==> src/rtl/pll_rst_seq_pkg.sv <==
// Shared types and defaults for the PLL reset/lock sequencer.
package pll_rst_seq_pkg;

    localparam int unsigned DEF_RST_CYCLES    = 16;
    localparam int unsigned DEF_LOCK_TIMEOUT  = 4096;
    localparam int unsigned DEF_STABLE_CYCLES = 256;
    localparam int unsigned DEF_MAX_RETRY     = 3;
    localparam int unsigned DEF_CNT_W         = 16;
    localparam int unsigned RETRY_W           = 2;

    typedef enum logic [2:0] {
        RESET_PLL = 3'd0,
        WAIT_LOCK = 3'd1,
        STABLE    = 3'd2,
        RUN       = 3'd3,
        FAIL      = 3'd4
    } state_e;

    typedef struct packed {
        logic pll_rst;
        logic sys_rst;
        logic ready;
        logic fail;
    } ctl_t;

    // Output levels implied by a state; sys_rst stays high whenever pll_rst is.
    function automatic ctl_t decode_ctl(input state_e s);
        ctl_t c;
        c = '0;
        c.sys_rst = 1'b1;
        case (s)
            RESET_PLL: c.pll_rst = 1'b1;
            RUN: begin
                c.sys_rst = 1'b0;
                c.ready   = 1'b1;
            end
            FAIL: begin
                c.pll_rst = 1'b1;
                c.fail    = 1'b1;
            end
            default: ;
        endcase
        return c;
    endfunction

    function automatic logic [RETRY_W-1:0] sat_inc(input logic [RETRY_W-1:0] v);
        return (v == '1) ? v : v + RETRY_W'(1);
    endfunction

endpackage

==> src/rtl/pll_rst_seq_sync2.sv <==
// Two-flop synchronizer with asynchronous active-low clear.
module sync2 (
    input  logic clk,
    input  logic rst_n,
    input  logic d,
    output logic q
);

    logic meta;

    always_ff @(posedge clk or negedge rst_n) begin
        if (!rst_n) begin
            meta <= 1'b0;
            q    <= 1'b0;
        end else begin
            meta <= d;
            q    <= meta;
        end
    end

endmodule

==> src/rtl/pll_rst_seq.sv <==
// PLL reset/lock sequencer: pulses pll_rst, supervises lock with retries,
// and releases sys_rst once lock has been stable for STABLE_CYCLES.
module pll_rst_seq
    import pll_rst_seq_pkg::*;
#(
    parameter int unsigned RST_CYCLES    = DEF_RST_CYCLES,
    parameter int unsigned LOCK_TIMEOUT  = DEF_LOCK_TIMEOUT,
    parameter int unsigned STABLE_CYCLES = DEF_STABLE_CYCLES,
    parameter int unsigned MAX_RETRY     = DEF_MAX_RETRY,
    parameter int unsigned CNT_W         = DEF_CNT_W
) (
    input  logic               clk,
    input  logic               rst_n,
    input  logic               pll_locked,
    output logic               pll_rst,
    output logic               sys_rst,
    output logic               ready,
    output logic               fail,
    output logic [RETRY_W-1:0] retry_cnt
);

    localparam logic [CNT_W-1:0]   RST_LOAD     = CNT_W'(RST_CYCLES - 1);
    localparam logic [CNT_W-1:0]   TIMEOUT_LOAD = CNT_W'(LOCK_TIMEOUT - 1);
    localparam logic [CNT_W-1:0]   STABLE_LOAD  = CNT_W'(STABLE_CYCLES - 1);
    localparam logic [RETRY_W-1:0] RETRY_MAX    = RETRY_W'(MAX_RETRY);

    state_e             state, state_nxt;
    logic [CNT_W-1:0]   cnt, cnt_nxt;
    logic [RETRY_W-1:0] retry_nxt;
    logic               lk;
    logic               cnt_zero;
    ctl_t               ctl_nxt;

    sync2 u_lock_sync (
        .clk   (clk),
        .rst_n (rst_n),
        .d     (pll_locked),
        .q     (lk)
    );

    assign cnt_zero = (cnt == '0);

    // Next-state, counter reload and retry bookkeeping.
    always_comb begin
        state_nxt = state;
        cnt_nxt   = cnt;
        retry_nxt = retry_cnt;
        case (state)
            RESET_PLL: begin
                if (cnt_zero) begin
                    state_nxt = WAIT_LOCK;
                    cnt_nxt   = TIMEOUT_LOAD;
                end else begin
                    cnt_nxt = cnt - CNT_W'(1);
                end
            end
            WAIT_LOCK: begin
                if (lk) begin
                    state_nxt = STABLE;
                    cnt_nxt   = STABLE_LOAD;
                end else if (cnt_zero) begin
                    if (retry_cnt == RETRY_MAX) begin
                        state_nxt = FAIL;
                    end else begin
                        state_nxt = RESET_PLL;
                        cnt_nxt   = RST_LOAD;
                        retry_nxt = sat_inc(retry_cnt);
                    end
                end else begin
                    cnt_nxt = cnt - CNT_W'(1);
                end
            end
            STABLE: begin
                // A lock dropout while settling is a failed attempt.
                if (!lk) begin
                    if (retry_cnt == RETRY_MAX) begin
                        state_nxt = FAIL;
                    end else begin
                        state_nxt = RESET_PLL;
                        cnt_nxt   = RST_LOAD;
                        retry_nxt = sat_inc(retry_cnt);
                    end
                end else if (cnt_zero) begin
                    state_nxt = RUN;
                end else begin
                    cnt_nxt = cnt - CNT_W'(1);
                end
            end
            RUN: begin
                // Lock loss after a good start begins a fresh sequence.
                if (!lk) begin
                    state_nxt = RESET_PLL;
                    cnt_nxt   = RST_LOAD;
                    retry_nxt = '0;
                end
            end
            FAIL: ;
            default: begin
                state_nxt = RESET_PLL;
                cnt_nxt   = RST_LOAD;
            end
        endcase
        ctl_nxt = decode_ctl(state_nxt);
    end

    // State, counter and outputs registered from the next-state decode.
    always_ff @(posedge clk or negedge rst_n) begin
        if (!rst_n) begin
            state     <= RESET_PLL;
            cnt       <= RST_LOAD;
            retry_cnt <= '0;
            pll_rst   <= 1'b1;
            sys_rst   <= 1'b1;
            ready     <= 1'b0;
            fail      <= 1'b0;
        end else begin
            state     <= state_nxt;
            cnt       <= cnt_nxt;
            retry_cnt <= retry_nxt;
            pll_rst   <= ctl_nxt.pll_rst;
            sys_rst   <= ctl_nxt.sys_rst;
            ready     <= ctl_nxt.ready;
            fail      <= ctl_nxt.fail;
        end
    end

endmodule

==> config.mk <==
export PLATFORM = asap7
export DESIGN_NAME = pll_rst_seq
export DESIGN_NICKNAME = d
export VERILOG_FILES = /design/src/rtl/pll_rst_seq_pkg.sv /design/src/rtl/pll_rst_seq_sync2.sv /design/src/rtl/pll_rst_seq.sv
export SDC_FILE = /design/constraint.sdc
export NUM_CORES = 1
export LEC_CHECK = 0
export ABC_AREA = 1
export BUFFER_PORTS_ARGS = -buffer_cell BUFx2_ASAP7_75t_R
export CAP_MARGIN = 20
export CORE_MARGIN = 1
export CORE_UTILIZATION = 61
export CORNER = TC
export CTS_CLUSTER_DIAMETER = 25
export CTS_CLUSTER_SIZE = 40
export DETAILED_ROUTE_END_ITERATION = 10
export PLACE_DENSITY = 0.81
export SLEW_MARGIN = 20
export SYNTH_ARGS = -nofsm -noshare
export SYNTH_HDL_FRONTEND = slang
export SYNTH_SLANG_ARGS = --single-unit
==> constraint.sdc <==
# times in ps, capacitances in fF
create_clock -name clk -period 380 [get_ports clk]
set_input_delay 38 -clock clk [delete_from_list [all_inputs] [get_ports clk]]
set_output_delay 38 -clock clk [all_outputs]
set_load 5 [all_outputs]
Yosys cells after proc, flatten, opt, wreduce, memory -nomap -nowiden
Index checks and enable logic that the tools add are counted.
{ "classes": {"n_bitwise": 1, "add_sub_neg": 2, "n_eq_ne": 12, "n_reduce_logical": 7, "mux": 25} }
{ "ops": {"columns": ["op", "n"], "rows": [
  ["16-bit two-way mux", 7],
  ["16-bit one-hot mux with 5 select lines", 1],
  ["3-bit two-way mux", 7],
  ["16-bit logical NOT", 1],
  ["16-bit by 1-bit subtractor with 16-bit output, second input constant", 1],
  ["3-bit one-hot mux with 5 select lines", 1],
  ["2-bit two-way mux", 6],
  ["3-bit by 2-bit equality test with 1-bit output, second input constant", 3],
  ["2-bit inequality test, second input constant", 4],
  ["3-bit equality test, second input constant", 2],
  ["3-bit logical NOT", 2],
  ["2-bit one-hot mux with 3 select lines", 1],
  ["5-bit AND reduction", 1],
  ["3-bit by 1-bit equality test with 1-bit output, second input constant", 1],
  ["3-bit inequality test, second input constant", 1],
  ["3-bit AND reduction", 1],
  ["3-bit nonzero test", 1],
  ["2-bit by 1-bit adder with 2-bit output, second input constant", 1],
  ["2-bit equality test, second input constant", 1],
  ["1-bit two-way mux", 2],
  ["2-bit OR reduction", 1],
  ["1-bit NOT", 1]
]} }
{ "word_totals": {"word_cells": 56, "out_inout_bits": 6, "register_bits": 27, "in_bits": 3} }

Depth between registers and ports, before layout
Gate-level depths: netlist (run 1).
{ "logic_depth": {"ltp_word": 8, "ltp_mapped": 8, "mapped_depth_nobuf": 8} }

Modules after synthesis
From an unflattened synthesis (run 1), not the netlist that was laid out.
{ "unflattened": {"hier_cells": 260, "area_unflattened_um2": 31.668} }
{ "by_module_without_submodules": {"columns": ["module", "area_each_um2", "cells_per_inst", "instances", "seq_area_each_um2"], "rows": [
  ["pll_rst_seq", 30.720, 255, 1, 9.098],
  ["sync2", 0.948, 5, 1, 0.758]
]} }

Least setup slack after synthesis (run 1)
No wires, ideal clock.
{ "synth_path": {"path_kind": "register to register", "startpoint": "reg cnt[0]", "endpoint": "reg cnt[4]", "setup_ps": 24.0, "stages_incl_launch_ff": 9, "t_required_ps": 356.0, "synth_period_minus_slack_ps": 311.6, "t_arrival_ps": 287.6, "setup_slack_ps": 68.4, "path_buffers": 1, "path_cell_list": "DFFASRHQNx1 > NAND2x2 > NOR2x2 > NAND2x2 > NOR2x2 > AOI21x1 > BUFx6f > NOR2x1 > AOI21x1"} }
{ "synth_via": {"elab_chain_len": 4, "word_cells_on_any_way": 10, "classes_between": "1 x add/sub; 1 x eq/ne; 6 x mux; 2 x reduce/logical"} }
{ "synth_lines": {"columns": ["element", "line_no", "text"], "rows": [
  ["start, declared", "pll_rst_seq.sv:28", "logic [CNT_W-1:0] cnt, cnt_nxt;"],
  ["start signal, assigned", "pll_rst_seq.sv:118", "cnt <= cnt_nxt;"],
  ["16-bit by 1-bit subtractor with 16-bit output / 16-bit logical NOT (equally long branches)", null, null],
  ["16-bit two-way mux (on tied branches)", "pll_rst_seq.sv:83, pll_rst_seq.sv:61", null],
  ["16-bit two-way mux (on tied branches)", "pll_rst_seq.sv:75, pll_rst_seq.sv:58", null],
  ["16-bit one-hot mux with 5 select lines", "pll_rst_seq.sv:48", "case (state)"]
]} }
Parallel ways exist; a longest one is shown, timed or not. The select of a mux whose other input is x is not followed.
A chain may end at the register's enable or synchronous reset.

Worst setup path after layout (run 1)
{ "layout_path": {"startpoint": "reg cnt[0]", "endpoint": "reg cnt[14]"} }
The elaborated chain is that of the path after synthesis.

==> results.json, run 1 <==
{
  "p_per_area_mw_per_mm2": 15000,
  "drtIter0Drc": 4,
  "critPathLaunchType": "flip-flop",
  "yosysWarningCount": 1,
  "use_m3": 0.166,
  "rsz0062_at_grt": "false",
  "num-nets-final": 282,
  "finalSetupViolCount": 0,
  "grt_pass1_vias": 1832,
  "clk_pin_slew_ps": 46,
  "grtUsagem4": 0.00997,
  "hpwl_um": 373,
  "num_vias": 1987,
  "yosysUniqueCellTypes": 23,
  "start_util": 0.630,
  "hold_buffers": 3,
  "drc": 0,
  "avgSynthCellArea_um2": 0.124,
  "timing.final.crit_share": 0.897,
  "hp-class": "in -> reg",
  "core-area_um2": 46.7,
  "worstSetupPathType": "reg -> reg",
  "placementRows": 25,
  "grt_pass1_wl_um": 814,
  "wl_m3_um": 241,
  "startpoint": "cnt[0]$_DFFE_PN1P_",
  "die_w_um": 8.94,
  "top_level_ports": 9,
  "slew_headroom": 0.616,
  "die_h_um": 8.94,
  "r2r_cells": 9,
  "status": "finished, final reports clean",
  "period_minus_slack_ps": 341,
  "crit_path_max_fanout": 7,
  "first_pass_iters": 3,
  "tightestPinTransition_ps": 123,
  "diodes": 0,
  "timing.rr.end": "cnt[14]$_DFFE_PN0P_",
  "critical_path_required_ps": 431,
  "tns_ps": 0,
  "yosysSeqAreaShare": 0.335,
  "dieArea_um2": 79.9,
  "cts_sinks": 26,
  "rr_startpoint": "cnt[0]$_DFFE_PN1P_",
  "syn_inst": 238,
  "syn_to_final_growth_pct": 12.3,
  "hold_depth": 3,
  "grt_use_total": 0.0802,
  "cp-endpoint": "cnt[14]$_DFFE_PN0P_",
  "wl_m2_um": 188,
  "max_freq_mhz": 2930,
  "grt_overflow": 0,
  "tritoncts": "done",
  "clk_root_buffer_cell": "BUFx2",
  "grt_util_m2": 0.188,
  "endpoint_kind": "flip-flop",
  "fillerInstances": 277,
  "cap_violations": 0,
  "drv_slew": 0,
  "gp_congestion": 0.541,
  "grt_max_degree": 27,
  "layout_common_cells": "NAND2x1, INVx1, NOR2x1",
  "netlist_area_um2": 29.4,
  "final_common_cell": "NAND2x1",
  "viasPerCell": 6.06,
  "wl_per_cell_um": 1.42,
  "worstSkewPairLatency_ps": 53,
  "reg2reg_slack_ps": 39,
  "skew_ps": 5.74,
  "hold_viol": 0,
  "vdd_drop_max_v": 0.00296,
  "drive_above_1_share": 0.155,
  "synth_seq_cells": 26,
  "p_leak_nw": 23.6,
  "cts_resized": 0,
  "clk_path_buf_depth": 2,
  "fin_util": 0.708,
  "numCtsBuffers": 3,
  "portBuffers": 8,
  "postCtsSetupBuffers": 0,
  "htreeDepth": 1,
  "critPathArrivalTime_ps": 391,
  "top_usage_layer": "M2",
  "wl_m4_um": 24,
  "drt-total-wl_um": 467,
  "postRouteAntennaNets": 0
}
## sequential cells by signal, indices dropped and copies added, names as in the netlist
name              cells
u_lock_sync.q         1
ready                 1
sys_rst               1
pll_rst               1
state                 2
cnt                  16
fail                  1
u_lock_sync.meta      1
retry_cnt             2
## final cells by class
type	count	area, um^2	area share
inverter	38	1.68	0.0508
sequential	26	9.86	0.299
clock inverter	1	0.0729	0.00221
tap	50	1.46	0.0442
tie	26	1.14	0.0345
clock buffer	3	0.219	0.00663
timing repair buffer	14	1.06	0.0322
multi-input combinational	170	17.5	0.531
## cell usage after synthesis
master / instances / area share
NAND2x2: 3 / 0.015
NAND2x1: 44 / 0.13
NOR2x2: 2 / 0.0099
OR3x1: 2 / 0.0060
AOI211x1: 1 / 0.0060
XOR2x2: 6 / 0.033
DFFASRHQNx1: 26 / 0.34
OAI22x1: 1 / 0.0050
NOR2x1: 29 / 0.086
BUFx6f: 1 / 0.0050
AO21x1: 9 / 0.027
AND3x1: 5 / 0.015
AOI21x1: 23 / 0.091
OA21x2: 2 / 0.0069
NAND3x1: 3 / 0.016
TIEHIx1: 1 / 0.0015
INVx1: 37 / 0.055
INVx2: 1 / 0.0020
AND2x2: 11 / 0.033
AO221x1: 1 / 0.0050
OAI21x1: 27 / 0.11
BUFx2: 2 / 0.0050
AND4x1: 1 / 0.0035
## worst min path at each step
stage / from / end
floorplan: rst_n / cnt[0]$_DFFE_PN1P_
global placement: pll_locked / u_lock_sync.meta$_DFF_PN0_
detailed placement: pll_locked / u_lock_sync.meta$_DFF_PN0_
CTS: pll_locked / u_lock_sync.meta$_DFF_PN0_
global route: pll_locked / u_lock_sync.meta$_DFF_PN0_
finish: pll_locked / u_lock_sync.meta$_DFF_PN0_
## metrics by stage
stage	total power [W]	worst slack [ps]	area, um^2	cells	hold slack, ps
6_report	0.000496	39.3	33.0	328	11.0
5_1_grt	0.000517	28.2	33.0	328	7.21
4_1_cts	0.000497	41.9	33.0	328	9.72
3_5_place_dp	0.000462	48.7	32.5	321	43.5
3_3_place_gp	0.000462	54.5	32.5	321	43.4
2_1_floorplan	0.000428	68.4	30.5	263	11.3
## per-layer routing
metal | vias to the layer above | share of wire
M4 | 12 | 0.051
M7 | - | 0
M3 | 68 | 0.52
M6 | 0 | 0
M1 | 805 | -
M5 | 0 | 0.026
M2 | 1102 | 0.40
## power breakdown
| part | switching [W] | internal [W] | total, W |
|---|---|---|---|
| combinational | 0.000202 | 0.000117 | 0.000319 |
| clock | 0.0000255 | 0.00000939 | 0.0000348 |
| sequential | 0.0000339 | 0.000108 | 0.000142 |
| total | 0.000261 | 0.000235 | 0.000496 |
## worst max-delay path, cell delays in order (launching register included)
cell and delay [ps]:
DFFASRHQNx1 89, NAND2x2 29, NOR2x2 29, NAND2x2 35, NOR2x2 26, AOI21x1 38, BUFx3 38, NAND2x2 20
NAND2x1 19, OAI21x1 13
## logic make-up (layout without fill, tap and decap cells)
group | after synthesis | after routing | share of synthesized area
and+or+nand+nor | 100 | 100 | 0.315
other | 1 | 26 | 0.00149
xor gates and xnor gates | 6 | 6 | 0.0327
DFF | 26 | 26 | 0.335
buffers and inverters | 41 | 56 | 0.0670
AOI/OAI and AO/OA | 64 | 64 | 0.248
Note: power is estimated with default switching activity, not from simulation.
==> run 2: changes to the inputs <==
Settings changed: MAX_ROUTING_LAYER from default to M5.
==> run 2 against run 1 <==
First-iteration DRC count rose to 2.5 times the previous value; total power up 0.19%; die area unchanged; highest routed layer unchanged; non-clock buffer count unchanged; count of clock-buffer cells in the layout unchanged; sequential power about the same; hold slack worse by 0.31 ps; critical path type unchanged.
==> results.json, run 2 (synthesis gave the netlist of run 1 again) <==
{
  "status": "finished, final reports clean",
  "final_common_cell": "NAND2x1",
  "p_int_w": 0.000235,
  "drtIter0Drc": 10,
  "core-area_um2": 46.7,
  "switching_share": 0.527,
  "portBuffers": 8,
  "largest_reg_flops": 16,
  "whs_ps": 10.7,
  "grt_pass1_wl_um": 816,
  "hpwl_um": 382,
  "cap_violations": 0,
  "p_sw_w": 0.000262,
  "reg2reg_slack_ps": 40,
  "gp_congestion": 0.611,
  "grt_pass1_vias": 1808,
  "period_minus_slack_ps": 340,
  "tns_ps": 0,
  "placementRows": 25,
  "clk_pin_slew_ps": 47,
  "syn_to_final_growth_pct": 12.3,
  "drc": 0,
  "viasPerCell": 6.15,
  "top_register": "cnt",
  "fin_util": 0.708,
  "critPathArrivalTime_ps": 392,
  "dieArea_um2": 79.9,
  "crit_path_max_fanout": 7,
  "numCtsBuffers": 3,
  "hold_buffers": 3,
  "worstSkewPairLatency_ps": 52,
  "drv_slew": 0,
  "pwr-share-seq": 0.286,
  "timing.final.crit_share": 0.895,
  "clk_root_buffer_cell": "BUFx2",
  "drive_above_1_share": 0.155,
  "critical_path_required_ps": 431,
  "reg_top3": "cnt (16), retry_cnt (2), state (2)",
  "slew_headroom": 0.618,
  "grt_use_total": 0.104,
  "layout_common_cells": "NAND2x1, INVx1, NOR2x1",
  "holdPathEnd": "u_lock_sync.meta$_DFF_PN0_",
  "first_pass_iters": 2,
  "grt_max_degree": 27,
  "rr_startpoint": "cnt[0]$_DFFE_PN1P_",
  "p_clk_frac": 0.071,
  "worstSetupPathType": "reg -> reg",
  "combinationalPowerShare": 0.643,
  "top_level_ports": 9,
  "cts_sinks": 26,
  "place_ws_ps": 47.5,
  "critPathLaunchType": "flip-flop",
  "die_w_um": 8.94,
  "min_from": "pll_locked",
  "p_leak_nw": 23.6,
  "skew_ps": 5.18,
  "timing.rr.end": "cnt[14]$_DFFE_PN0P_",
  "clk_path_buf_depth": 2,
  "rsz0062_at_grt": "false",
  "grt_overflow": 0,
  "hold_depth": 3,
  "start_util": 0.630,
  "postCtsSetupBuffers": 0,
  "endpoint_kind": "flip-flop",
  "num-nets-final": 282,
  "num_vias": 2016,
  "r2r_cells": 9,
  "wl_per_cell_um": 1.45,
  "die_h_um": 8.94,
  "drt-total-wl_um": 477,
  "postRouteAntennaNets": 0,
  "finalSetupViolCount": 0,
  "htreeDepth": 1,
  "diodes": 0,
  "hold_viol": 0,
  "p_per_area_mw_per_mm2": 15100,
  "hp-class": "in -> reg",
  "cts_resized": 0,
  "tritoncts": "done",
  "tightestPinTransition_ps": 122,
  "setup_slack_ps": 39.8,
  "vdd_drop_max_v": 0.00318,
  "fillerInstances": 270,
  "max_freq_mhz": 2940
}
[run 2: cell counts in the layout (fill, tap and decap cells not counted)]
No cell type changed its count.
[run 2: critical path: stages (launching register included)]
cell and delay (ps):
DFFASRHQNx1 90, NAND2x2 29, NOR2x2 29, NAND2x2 35, NOR2x2 26, AOI21x1 37, BUFx3 38, NAND2x2 20
NAND2x1 19, OAI21x1 13
[run 2: worst max path at each step]
stage                        from             endpoint
6_report       cnt[0]$_DFFE_PN1P_  cnt[14]$_DFFE_PN0P_
5_1_grt        cnt[0]$_DFFE_PN1P_  cnt[14]$_DFFE_PN0P_
4_1_cts        cnt[0]$_DFFE_PN1P_  cnt[14]$_DFFE_PN0P_
3_5_place_dp   cnt[0]$_DFFE_PN1P_  cnt[14]$_DFFE_PN0P_
3_3_place_gp   cnt[0]$_DFFE_PN1P_  cnt[14]$_DFFE_PN0P_
2_1_floorplan  cnt[0]$_DFFE_PN1P_   cnt[4]$_DFFE_PN0P_
[run 2: stage by stage]
step           power, W  instances  cell area, um^2
2_1_floorplan  0.000428        263             30.5
3_3_place_gp   0.000462        321             32.5
3_5_place_dp   0.000464        321             32.5
4_1_cts        0.000497        328             33.0
5_1_grt        0.000517        328             33.0
6_report       0.000497        328             33.0
[run 2: power by group through the flow]
| stage | Clock (W) | Combinational (W) | Sequential (W) |
|---|---|---|---|
| final | 0.0000353 | 0.000320 | 0.000142 |
| after global placement | 0 | 0.000317 | 0.000145 |
| after global routing | 0.0000379 | 0.000335 | 0.000144 |
| after CTS | 0.0000356 | 0.000320 | 0.000142 |
| after detailed placement | 0 | 0.000318 | 0.000145 |
| after floorplan | 0 | 0.000287 | 0.000141 |
[run 2: final cells by class]
cell class / count / area, um^2 / area share
tap: 50 / 1.46 / 0.0442
inverter: 38 / 1.68 / 0.0508
clock buffer: 3 / 0.219 / 0.00663
timing repair buffer: 14 / 1.06 / 0.0322
sequential: 26 / 9.86 / 0.299
clock inverter: 1 / 0.0729 / 0.00221
tie: 26 / 1.14 / 0.0345
multi-input combinational: 170 / 17.5 / 0.531
[run 2: layer usage]
layer / vias to the layer above / global-route usage / wire [um]
M4: 14 / 0.0115 / 33
M2: 1110 / 0.192 / 190
M7: - / - / 0
M6: 0 / - / 0
M5: 0 / 0.0220 / 12
M3: 87 / 0.163 / 241
M1: 805 / - / -
==> run 3: changes to the inputs <==
Settings changed: PLACE_DENSITY 0.81 to 0.9.
==> run 3 against run 2 <==
Combinational power hardly changed; register-to-register slack lost 2 ps; clock skew is 0.84 ps higher; sequential power about the same; non-clock buffer count is 1 lower; die area stayed put; utilization decreased by 0.19 points; hold slack worse by 0.068 ps; sequential share of layout area is 0.079 points higher; critical endpoint is now cnt[1]$_DFFE_PN1P_; largest cell class unchanged; highest routed layer unchanged.
==> results.json, run 3 (synthesis gave the netlist of run 1 again) <==
{
  "layout_common_cells": "NAND2x1, INVx1, NOR2x1",
  "htreeDepth": 1,
  "worstSkewPairLatency_ps": 53,
  "clk_root_buffer_cell": "BUFx2",
  "timing.rr.end": "cnt[1]$_DFFE_PN1P_",
  "top_level_ports": 9,
  "period_minus_slack_ps": 342,
  "final_common_cell": "NAND2x1",
  "crit_path_max_fanout": 16,
  "drv_slew": 0,
  "whs_ps": 10.6,
  "critPathLaunchType": "flip-flop",
  "die_h_um": 8.94,
  "hold_viol": 0,
  "skew_ps": 6.02,
  "numCtsBuffers": 3,
  "p_leak_nw": 23.4,
  "reg2reg_slack_ps": 38,
  "clk_pin_slew_ps": 47,
  "drt-total-wl_um": 490,
  "min_from": "pll_locked",
  "vdd_drop_max_v": 0.00351,
  "syn_to_final_growth_pct": 12.0,
  "grtUsagem4": 0.0131,
  "use_m3": 0.181,
  "slew_headroom": 0.610,
  "switching_share": 0.530,
  "gp_congestion": 0.655,
  "r2r_cells": 9,
  "finalSetupViolCount": 0,
  "hp-class": "in -> reg",
  "top_usage_layer": "M2",
  "postCtsSetupBuffers": 0,
  "largest_reg_flops": 16,
  "start_util": 0.630,
  "p_clk_frac": 0.070,
  "num_vias": 2030,
  "grt_util_m2": 0.189,
  "critPathArrivalTime_ps": 381,
  "grt_overflow": 0,
  "finalNonFillerCells": 327,
  "die_w_um": 8.94,
  "core-area_um2": 46.7,
  "clk_path_buf_depth": 2,
  "p_sw_w": 0.000264,
  "pwr-share-seq": 0.285,
  "fin_util": 0.706,
  "hold_depth": 3,
  "postRouteAntennaNets": 0,
  "grt_pass1_wl_um": 854,
  "first_pass_iters": 2,
  "max_freq_mhz": 2930,
  "startpoint": "cnt[1]$_DFFE_PN1P_",
  "dieArea_um2": 79.9,
  "critical_path_required_ps": 420,
  "num-nets-final": 281,
  "status": "finished, final reports clean",
  "viasPerCell": 6.21,
  "totalPowerFinal_w": 0.000499,
  "drive_above_1_share": 0.152,
  "diodes": 0,
  "tightestPinTransition_ps": 125,
  "grt_pass1_vias": 1944,
  "timing.final.crit_share": 0.899,
  "rsz0062_at_grt": "false",
  "worstSetupPathType": "reg -> reg",
  "tritoncts": "done",
  "drc": 0,
  "placementRows": 25,
  "reg_top3": "cnt (16), retry_cnt (2), state (2)",
  "p_per_area_mw_per_mm2": 15100,
  "placedCellCount": 320,
  "cts_sinks": 26,
  "rr_startpoint": "cnt[1]$_DFFE_PN1P_",
  "hpwl_um": 397,
  "drtIter0Drc": 20,
  "endpoint_kind": "flip-flop",
  "cap_violations": 0,
  "combinationalPowerShare": 0.645,
  "holdPathEnd": "u_lock_sync.meta$_DFF_PN0_",
  "tns_ps": 0,
  "grt_max_degree": 27,
  "wl_per_cell_um": 1.50,
  "top_register": "cnt",
  "p_int_w": 0.000234,
  "portBuffers": 8,
  "grt_use_total": 0.109
}
run 3: through the flow:
stage / instance area [um^2] / worst slack [ps]
floorplan: 30.5 / 68.4
global placement: 32.4 / 46.8
CTS: 32.9 / 39.0
detailed placement: 32.4 / 40.7
global route: 32.9 / 26.0
finish: 32.9 / 38.3
run 3: layout make-up:
class	count	area (um^2)
Tap cell	50	1.46
Multi-Input combinational cell	170	17.5
Inverter	38	1.68
Fill cell	238	13.7
Clock inverter	1	0.0729
Tie cell	26	1.14
Clock buffer	3	0.219
Sequential cell	26	9.86
Timing Repair Buffer	13	0.977
run 3: worst max-delay path by stage:
stage	to	cells past startpoint
after global placement	cnt[1]$_DFFE_PN1P_	9
after floorplan	cnt[4]$_DFFE_PN0P_	8
final	cnt[1]$_DFFE_PN1P_	9
after global routing	cnt[1]$_DFFE_PN1P_	9
after detailed placement	cnt[1]$_DFFE_PN1P_	9
after CTS	cnt[1]$_DFFE_PN1P_	9
run 3: power groups by stage:
stage	clock [W]	combinational [W]	sequential, W
2_1_floorplan	0	0.000287	0.000141
3_3_place_gp	0	0.000316	0.000144
3_5_place_dp	0	0.000320	0.000145
4_1_cts	0.0000348	0.000321	0.000142
5_1_grt	0.0000369	0.000337	0.000144
6_report	0.0000350	0.000321	0.000142
run 3: timing repair:
item / in CTS / in global routing
hold buffers: 3 / 0
gates resized for setup: 0 / 0
hold endpoints to repair: 12 / 0
run 3: critical path, stage by stage (launching register included):
cell         delay, ps
DFFASRHQNx1         87
NAND2x2             31
NOR2x2              28
NAND2x2             34
NOR2x2              26
AOI21x1             15
BUFx3               42
INVx2               24
AND2x2              27
AOI21x1             12
run 3: metal layers:
layer | up-vias | routed length, um
M6 | 0 | 0
M5 | 0 | 10
M4 | 13 | 37
M1 | 803 | -
M7 | - | 0
M3 | 97 | 260
M2 | 1117 | 182
